===== src/rtl/regfile_wb_arbiter_pkg.sv =====
// Shared encodings and constants for the register-file write-back arbiter.
// The optional forwarding outputs are controlled by the REGFILE_WB_FORWARD_EN macro.
package regfile_wb_arbiter_pkg;

    typedef enum logic {
        PrioLsu = 1'b0,
        PrioAlu = 1'b1
    } arb_state_e;

    localparam int unsigned X0_IDX = 0;
    // Wide enough for MAX_WAIT up to 15.
    localparam int unsigned WAIT_W = 4;

    function automatic int unsigned addr_width(input int unsigned count);
        return (count > 1) ? $clog2(count) : 1;
    endfunction

endpackage


===== src/rtl/wb_scoreboard.sv =====
// Pending-write scoreboard: one bit per architectural register, with one set port,
// one clear port and two lookup ports. The bit for x0 is never set.
module wb_scoreboard
    import regfile_wb_arbiter_pkg::*;
#(
    parameter int unsigned REG_COUNT = 32,
    parameter int unsigned AW        = 5
) (
    input  logic                 clk,
    input  logic                 rst_n,
    input  logic                 set_en,
    input  logic [AW-1:0]        set_addr,
    input  logic                 clr_en,
    input  logic [AW-1:0]        clr_addr,
    input  logic [AW-1:0]        lookup_a_addr,
    input  logic [AW-1:0]        lookup_b_addr,
    output logic                 lookup_a_busy,
    output logic                 lookup_b_busy,
    output logic [REG_COUNT-1:0] pending
);

    logic [REG_COUNT-1:0] sb_d;
    logic [REG_COUNT-1:0] sb_q;

    // Set is applied after clear so a same-edge set of the same register wins.
    always_comb begin
        sb_d = sb_q;
        for (int i = 1; i < int'(REG_COUNT); i++) begin
            if (clr_en && clr_addr == AW'(i)) begin
                sb_d[i] = 1'b0;
            end
            if (set_en && set_addr == AW'(i)) begin
                sb_d[i] = 1'b1;
            end
        end
        sb_d[X0_IDX] = 1'b0;
    end

    always_ff @(posedge clk or negedge rst_n) begin
        if (!rst_n) begin
            sb_q <= '0;
        end else begin
            sb_q <= sb_d;
        end
    end

    assign lookup_a_busy = sb_q[lookup_a_addr];
    assign lookup_b_busy = sb_q[lookup_b_addr];
    assign pending       = sb_q;

endmodule


===== src/rtl/regfile_wb_arbiter.sv =====
// Arbitrates the single register-file write port between ALU and LSU write-back, LSU
// preferred with a bounded ALU wait; optional forwarding via REGFILE_WB_FORWARD_EN.
module regfile_wb_arbiter
    import regfile_wb_arbiter_pkg::*;
#(
    parameter int unsigned DATA_WIDTH = 32,
    parameter int unsigned REG_COUNT  = 32,
    parameter int unsigned MAX_WAIT   = 4,
    localparam int unsigned AW        = addr_width(REG_COUNT)
) (
    input  logic                  clk_i,
    input  logic                  reset_l_i,
    input  logic                  alu_valid_i,
    output logic                  alu_ready_o,
    input  logic [AW-1:0]         alu_rd_i,
    input  logic [DATA_WIDTH-1:0] alu_data_i,
    input  logic                  lsu_valid_i,
    output logic                  lsu_ready_o,
    input  logic [AW-1:0]         lsu_rd_i,
    input  logic [DATA_WIDTH-1:0] lsu_data_i,
    input  logic                  issue_valid_i,
    input  logic [AW-1:0]         issue_rd_i,
    output logic                  issue_ready_o,
    input  logic [AW-1:0]         rs1_addr_i,
    input  logic [AW-1:0]         rs2_addr_i,
    output logic                  rs1_busy_o,
    output logic                  rs2_busy_o,
`ifdef REGFILE_WB_FORWARD_EN
    output logic                  rs1_fwd_o,
    output logic                  rs2_fwd_o,
    output logic [DATA_WIDTH-1:0] fwd_data_o,
`endif
    output logic                  rf_we_o,
    output logic [AW-1:0]         rf_addr_o,
    output logic [DATA_WIDTH-1:0] rf_data_o
);

    localparam logic [WAIT_W-1:0] WaitLimit = WAIT_W'(MAX_WAIT - 1);
    localparam logic [AW-1:0]     X0Addr    = AW'(X0_IDX);

    arb_state_e            state_q;
    logic [WAIT_W-1:0]     wait_cnt_q;
    logic                  rf_we_q;
    logic [AW-1:0]         rf_addr_q;
    logic [DATA_WIDTH-1:0] rf_data_q;

    logic                  alu_xfer;
    logic                  lsu_xfer;
    logic                  alu_stall;
    logic                  wb_xfer;
    logic [AW-1:0]         wb_rd;
    logic [DATA_WIDTH-1:0] wb_data;
    logic                  sb_set;
    logic                  sb_rs1_busy;
    logic                  sb_rs2_busy;
    logic [REG_COUNT-1:0]  sb_pending;

    // The two transfers are mutually exclusive by construction of the ready terms.
    always_comb begin
        alu_ready_o = (state_q == PrioAlu) || !lsu_valid_i;
        lsu_ready_o = (state_q == PrioLsu) || !alu_valid_i;
        alu_xfer    = alu_valid_i && alu_ready_o;
        lsu_xfer    = lsu_valid_i && lsu_ready_o;
        alu_stall   = alu_valid_i && !alu_ready_o;
        wb_xfer     = alu_xfer || lsu_xfer;
        wb_rd       = lsu_xfer ? lsu_rd_i : alu_rd_i;
        wb_data     = lsu_xfer ? lsu_data_i : alu_data_i;
    end

    always_ff @(posedge clk_i or negedge reset_l_i) begin
        if (!reset_l_i) begin
            state_q    <= PrioLsu;
            wait_cnt_q <= '0;
            rf_we_q    <= 1'b0;
            rf_addr_q  <= '0;
            rf_data_q  <= '0;
        end else begin
            case (state_q)
                PrioLsu: begin
                    if (alu_stall && wait_cnt_q == WaitLimit) begin
                        state_q <= PrioAlu;
                    end
                end
                PrioAlu: begin
                    if (alu_xfer || !alu_valid_i) begin
                        state_q <= PrioLsu;
                    end
                end
                default: state_q <= PrioLsu;
            endcase

            if (alu_xfer || !alu_valid_i) begin
                wait_cnt_q <= '0;
            end else if (alu_stall && wait_cnt_q != WaitLimit) begin
                wait_cnt_q <= wait_cnt_q + WAIT_W'(1);
            end

            // x0 write-backs handshake normally but never assert the write enable.
            rf_we_q <= wb_xfer && (wb_rd != X0Addr);
            if (wb_xfer) begin
                rf_addr_q <= wb_rd;
                rf_data_q <= wb_data;
            end
        end
    end

    assign issue_ready_o = !sb_pending[issue_rd_i];
    assign sb_set        = issue_valid_i && issue_ready_o && (issue_rd_i != X0Addr);

    wb_scoreboard #(
        .REG_COUNT (REG_COUNT),
        .AW        (AW)
    ) u_scoreboard (
        .clk           (clk_i),
        .rst_n         (reset_l_i),
        .set_en        (sb_set),
        .set_addr      (issue_rd_i),
        .clr_en        (rf_we_q),
        .clr_addr      (rf_addr_q),
        .lookup_a_addr (rs1_addr_i),
        .lookup_b_addr (rs2_addr_i),
        .lookup_a_busy (sb_rs1_busy),
        .lookup_b_busy (sb_rs2_busy),
        .pending       (sb_pending)
    );

    assign rf_we_o   = rf_we_q;
    assign rf_addr_o = rf_addr_q;
    assign rf_data_o = rf_data_q;

`ifdef REGFILE_WB_FORWARD_EN
    assign rs1_fwd_o  = rf_we_q && (rf_addr_q == rs1_addr_i) && (rs1_addr_i != X0Addr);
    assign rs2_fwd_o  = rf_we_q && (rf_addr_q == rs2_addr_i) && (rs2_addr_i != X0Addr);
    assign fwd_data_o = rf_data_q;
    assign rs1_busy_o = sb_rs1_busy && !rs1_fwd_o;
    assign rs2_busy_o = sb_rs2_busy && !rs2_fwd_o;
`else
    assign rs1_busy_o = sb_rs1_busy;
    assign rs2_busy_o = sb_rs2_busy;
`endif

endmodule


===== config.mk =====
export PLATFORM = ihp-sg13g2
export DESIGN_NAME = regfile_wb_arbiter
export DESIGN_NICKNAME = d
export VERILOG_FILES = /design/src/rtl/regfile_wb_arbiter_pkg.sv /design/src/rtl/wb_scoreboard.sv /design/src/rtl/regfile_wb_arbiter.sv
export SDC_FILE = /design/constraint.sdc
export NUM_CORES = 1
export LEC_CHECK = 0
export ABC_AREA = 1
export BUFFER_PORTS_ARGS = -buffer_cell sg13g2_buf_2
export CORE_MARGIN = 22
export CORE_UTILIZATION = 30
export CTS_BUF_LIST = sg13g2_buf_4
export DETAILED_ROUTE_END_ITERATION = 8
export PLACE_DENSITY_LB_ADDON = 0.1
export SYNTH_ARGS = -nofsm -noshare
export SYNTH_HDL_FRONTEND = slang
export SYNTH_SLANG_ARGS = --single-unit

===== constraint.sdc =====
create_clock -name clk_i -period 1.33 [get_ports clk_i]
set_input_delay 0.0665 -clock clk_i [delete_from_list [all_inputs] [get_ports clk_i]]
set_output_delay 0.0665 -clock clk_i [all_outputs]
set_load 0.01 [all_outputs]

== Word-level counts from Yosys, hierarchy flattened ==
Index checks and enable logic that the tools add are counted.

* $add $sub $neg: 1
* Order comparisons: 3
* Equality and inequality tests: 64
* Multiplexer cells: 75
* Bitwise operators: 1
* Reduce and logical (&&, ||, !) cells: 112

{| class="wikitable"
|+ Operators with widths
! operator !! number
|-
| $eq 5x5->1 const B || 32
|-
| $eq 5x4->1 const B || 16
|-
| $logic_and 1x1->1 || 70
|-
| $mux 1 || 67
|-
| $reduce_bool 2->1 || 32
|-
| $eq 5x3->1 const B || 8
|-
| $mux 32 || 1
|-
| $eq 5x2->1 const B || 4
|-
| $lt 5x6->1 const B || 3
|-
| $bmux 1 s5 || 3
|-
| $eq 5x1->1 const B || 2
|-
| $reduce_bool 5->1 || 2
|-
| $mux 4 || 2
|-
| $mux 5 || 1
|-
| $add 4x1->4 const B || 1
|-
| $eq 4x2->1 const B || 1
|-
| $logic_not 1->1 || 4
|-
| $logic_or 1x1->1 || 4
|-
| $ne 4x2->1 const B || 1
|-
| $pmux 1 s2 || 1
|-
| $not 1->1 || 1
|}

* Flip-flop bits (word level): 74
* Input bits: 94
* Logic and storage cells: 292

== Longest topological paths before layout ==
* Depth in word-level cells: 7
* Mapped depth: 12

== Modules after synthesis ==
From an unflattened synthesis, not the netlist that was laid out.

* Cell total of the unflattened synthesis: 647
* Area, all modules: 8736.3 um2

{| class="wikitable"
|+ By module, submodules not included
! module !! instances !! cells an instance !! area each (um2) !! seq. area each (um2)
|-
| wb_scoreboard || 1 || 344 || 4372.7 || 1518.7
|-
| regfile_wb_arbiter || 1 || 303 || 4363.6 || 2106.5
|}

== Worst setup path after synthesis ==
Ideal clock, no wire load.

* Kind: flip-flop to flip-flop
* Start: register u_scoreboard.sb_q[31], in the netlist u_scoreboard.pending[31]
* End: register u_scoreboard.sb_q[7], in the netlist u_scoreboard.pending[7]
* Setup time: 118 ps
* Arrival: 814 ps
* Required time: 1212 ps
* Setup slack: 397 ps
* Cell stages (with the launch flop): 11
* Path buffers: 1
* Clock period less this slack: 933 ps
* Cell sequence: dfrbpq_1 nand3_1 nand2_1 nor2_1 nor2_1 nor2b_1 nand3_1 nand2_2 buf_8 nand4_1 nand2_1

* Cells in the longest elaborated chain, start to end: 7
* Elaborated cells between the ends (all ways): 8
* Classes of those cells: 3 x mux; 5 x reduce/logical

{| class="wikitable"
|+ Ends and longest elaborated chain
! item !! line !! RTL
|-
| from (decl) || wb_scoreboard.sv:23 || <nowiki>logic [REG_COUNT-1:0] sb_q;</nowiki>
|-
| from (signal assigned) || wb_scoreboard.sv:41 || <nowiki>sb_q <= '0;</nowiki>
|-
| from (signal assigned) || wb_scoreboard.sv:43 || <nowiki>sb_q <= sb_d;</nowiki>
|-
| $bmux 1 s5 (*) || regfile_wb_arbiter.sv:107 || <nowiki>assign issue_ready_o = !sb_pending[issue_rd_i];</nowiki>
|-
| $mux 1 (not written as such) (*) || regfile_wb_arbiter.sv:107 ||
|-
| $logic_not 1->1 (*) || regfile_wb_arbiter.sv:107 ||
|-
| via issue_ready_o || regfile_wb_arbiter.sv:23 || <nowiki>output logic issue_ready_o,</nowiki>
|-
| $logic_and 1x1->1 (*) (2 in series) || regfile_wb_arbiter.sv:108 || <nowiki>assign sb_set = issue_valid_i && issue_ready_o && (issue_rd_i != X0Addr);</nowiki>
|-
| $logic_and 1x1->1 (*) || wb_scoreboard.sv:32 || <nowiki>if (set_en && set_addr == AW'(i)) begin</nowiki>
|-
| $mux 1 / $reduce_bool 2->1 (equally long branches) || -- ||
|}

Mark *: on every way through the listed nets, which the timed path passes. The rest lies on a longest branch. The select of a mux whose other input is x is not followed.
A chain may end at the register's enable or synchronous reset.

== Worst setup path after layout ==
* Start: register u_scoreboard.sb_q[12], in the netlist u_scoreboard.pending[12]
* End: output rs2_busy_o

* Cells in the longest elaborated chain, start to end: 2

{| class="wikitable"
|+ Ends and longest elaborated chain
! item !! line !! RTL
|-
| $bmux 1 s5 || wb_scoreboard.sv:48 || <nowiki>assign lookup_b_busy = sb_q[lookup_b_addr];</nowiki>
|-
| $mux 1 (not written as such) || wb_scoreboard.sv:48 ||
|-
| to (decl) || regfile_wb_arbiter.sv:27 || <nowiki>output logic rs2_busy_o,</nowiki>
|}

Every way passes these cells. The select of a mux whose other input is x is not followed.

==> results.tsv <==
metric	value	unit
clk_skew	0.00703	ns
Layout Nets	1009	
Metal2 usage	19.1	%
router iterations before antenna repair	4	
failing checks	max-fanout violations	
worst r2r path cells	6	
DRT Wirelength	25.5	mm
synth top area cells	dfrbpq_1 43%, nand3_1 17%, nand2_1 12%	
Setup CP Type	register to output pin	
CTS H-Tree Depth	4	
gr busiest metal	Metal2	
largest net degree at the start of global routing	17	
setup TNS	0	ns
Total Routing Usage GR	7.67	%
Starting Density	30.4	%
DIE AREA	45200	sq um
Seq cells post-synth	74	
Die Height	213	um
Crit path arrival time	1.19	ns
DP HPWL	20.5	mm
vias in the first global route	5505	
syn_area_per_cell	13.2	sq um
P_leak	1080	nW
synth unique cells	26	
tap cells	0	
share of the synthesized area in the top cell type	42.5	%
Slew Viols, Final	0	
Clock Tree Buf Depth	2	
Metal4 Use GR	0.257	%
Slew HR	83.5	%
Critical Path End Type	output pin	
IO Pins	137	
Skew-Pair Late Insertion Delay	0.29	ns
commonest cells in the netlist	158 x nand3_1, 139 x nand2_1, 74 x dfrbpq_1, 43 x a21oi_1, 41 x nor2_1	
clock sinks	74	
Final GP Congestion	0.611	
CTS root buf	buf_4	
CTS Buf Count	17	
final setup fails	0	
crit path cell chain	buf_8 > a21oi_2 > a22oi_1 > nand2b_1 > nand3_1 > nand2_1 > nor2_1 > a21oi_1 > buf_2	
routed via count	5482	
PortBufs	136	
CP max stage cell	dfrbpq_2	
total power draw	6.78	mW
RSZ-0062 raised after global routing	true	
worst hold path class	input pin to async pin	
Seq/Total Area, Yosys	42.5	%
antenna diode count	0	
antenna-violating nets left	0	
crit start category	register	
Bufs and invs on worst path	2	
drt via density	5.97	
max-fanout violation count	1	
Yosys top cell by area	dfrbpq_1	
routed len/inst	27.7	um
max frequency	795	MHz
final core utilization	41.2	%
Synth Flop Type	dfrbpq_1	
Register Area	3670	sq um
pwr/cell area	587	nW/um^2
initial antenna violation count	0	
first-pass GRT wire length	38.6	mm
slowest stage delay, CP	0.20	ns
Final min period	1.26	ns
worst reg2reg setup slack	0.10	ns
Crit Reg-Reg Startpoint	state_q	
die width	213	um
max cap viols	0	
peak supply drop	11.8	mV
Critical Path RT	1.26	ns
fill cell count	1836	
CTS clock-pin slew for the worst setup and hold paths	0.04	ns
FF-to-FF End	rf_data_o[10]	
family with the most delay on the worst path	simple AND/OR/NAND/NOR gates	
proportion of layout cells with a drive suffix above 1	23.1	%
drc violations	0	
slew at the pin closest to its max-slew limit	0.414	ns
synthesized area	8530	sq um
Final Cycle Share	94.5	%
status	finished, violations left	
multi-input gate area in the final layout	4210	sq um
pre-CTS setup slack	0.0541	ns
total grt overflow	0	
final hold violation count	0	
core area	28000	sq um
CP Max Fanout	3	
row count	44	
Area growth syn-to-layout	35.5	%
Post-Synthesis Net Count	739	
routing usage on Metal3	12.1	%
most frequent cell after synthesis	nand3_1	
worst setup margin	0.0728	ns
1st-iter DRT viols	320	
Post-Synthesis Cells	645	
yosys warns	1	
CTS tree	done	
## kinds of logic after synthesis
family	Yosys count	synth area share, %
DFF	74	42.5
AOI/OAI and AO/OA	81	8.79
buffers and inverters	87	8.28
xor gates and xnor gates	1	0.170
muxes	3	0.638
and+or+nand+nor	399	39.6
## layout by cell type, fill, tap and decap left out, types with 31 or more instances in the layout
cell type,n
nand2_1,138
buf_1,78
nor2_1,39
dlygate4sd3_1,65
inv_1,43
nand3_1,158
a21oi_1,42
dfrbpq_1,52
nand4_1,31
o21ai_1,31
buf_2,141
## layer usage
| metal | up-vias | share of wire [%] | routed length [um] |
|---|---|---|---|
| Metal1 | 2800 | - | - |
| Metal5 | - | 0 | 0 |
| Metal4 | 0 | 4.0 | 1030 |
| Metal2 | 2506 | 51 | 13100 |
| Metal3 | 176 | 45 | 11400 |
## state kept, by name (all words and copies together), names as in the netlist
signal                cells
state_q                   1
rf_we_o                   1
rf_data_o                32
u_scoreboard.pending     31
wait_cnt_q                4
rf_addr_o                 5
## cell type report
| type | count | share of cell area, % |
|---|---|---|
| Clock buffer | 17 | 2.14 |
| Clock inverter | 6 | 0.283 |
| Inverter | 43 | 2.21 |
| Multi-Input combinational cell | 484 | 36.5 |
| Sequential cell | 74 | 31.7 |
| Timing Repair Buffer | 295 | 27.2 |
## metrics by stage
step	hold slack, ns	area (sq um)	std cells
2_1_floorplan	0.164	8530	645
3_3_place_gp	0.264	9950	819
3_5_place_dp	0.265	9950	819
4_1_cts	0.0314	11300	905
5_1_grt	0.0166	11600	919
6_report	0.0344	11600	919
## power breakdown
part | internal (mW) | total, mW | switching, mW
clock | 0.479 | 0.999 | 0.520
sequential | 3.73 | 4.09 | 0.363
combinational | 0.852 | 1.69 | 0.836
total | 5.06 | 6.78 | 1.72
## worst max path at each step
stage | depth (start not counted) | to | startpoint | slack (ns)
final | 9 | rs2_busy_o | u_scoreboard.pending[12] | 0.07
after global routing | 9 | rs2_busy_o | u_scoreboard.pending[12] | -0.03
after CTS | 10 | rs2_busy_o | u_scoreboard.pending[11] | 0.0002
after detailed placement | 13 | u_scoreboard.pending[10] | issue_rd_i[1] | 0.05
after global placement | 12 | u_scoreboard.pending[10] | issue_rd_i[0] | 0.06
after floorplan | 10 | u_scoreboard.pending[7] | u_scoreboard.pending[31] | 0.40
## repair_timing
action	4_1_cts	5_1_grt
hold buffers	65	0
hold endpoints to repair	33	0
resized for setup	0	45
gates cloned	0	0
setup buffers	1	15
pin swaps	2	12
endpoints found under the setup margin	3	45
Note: power is estimated with default switching activity, not from simulation.
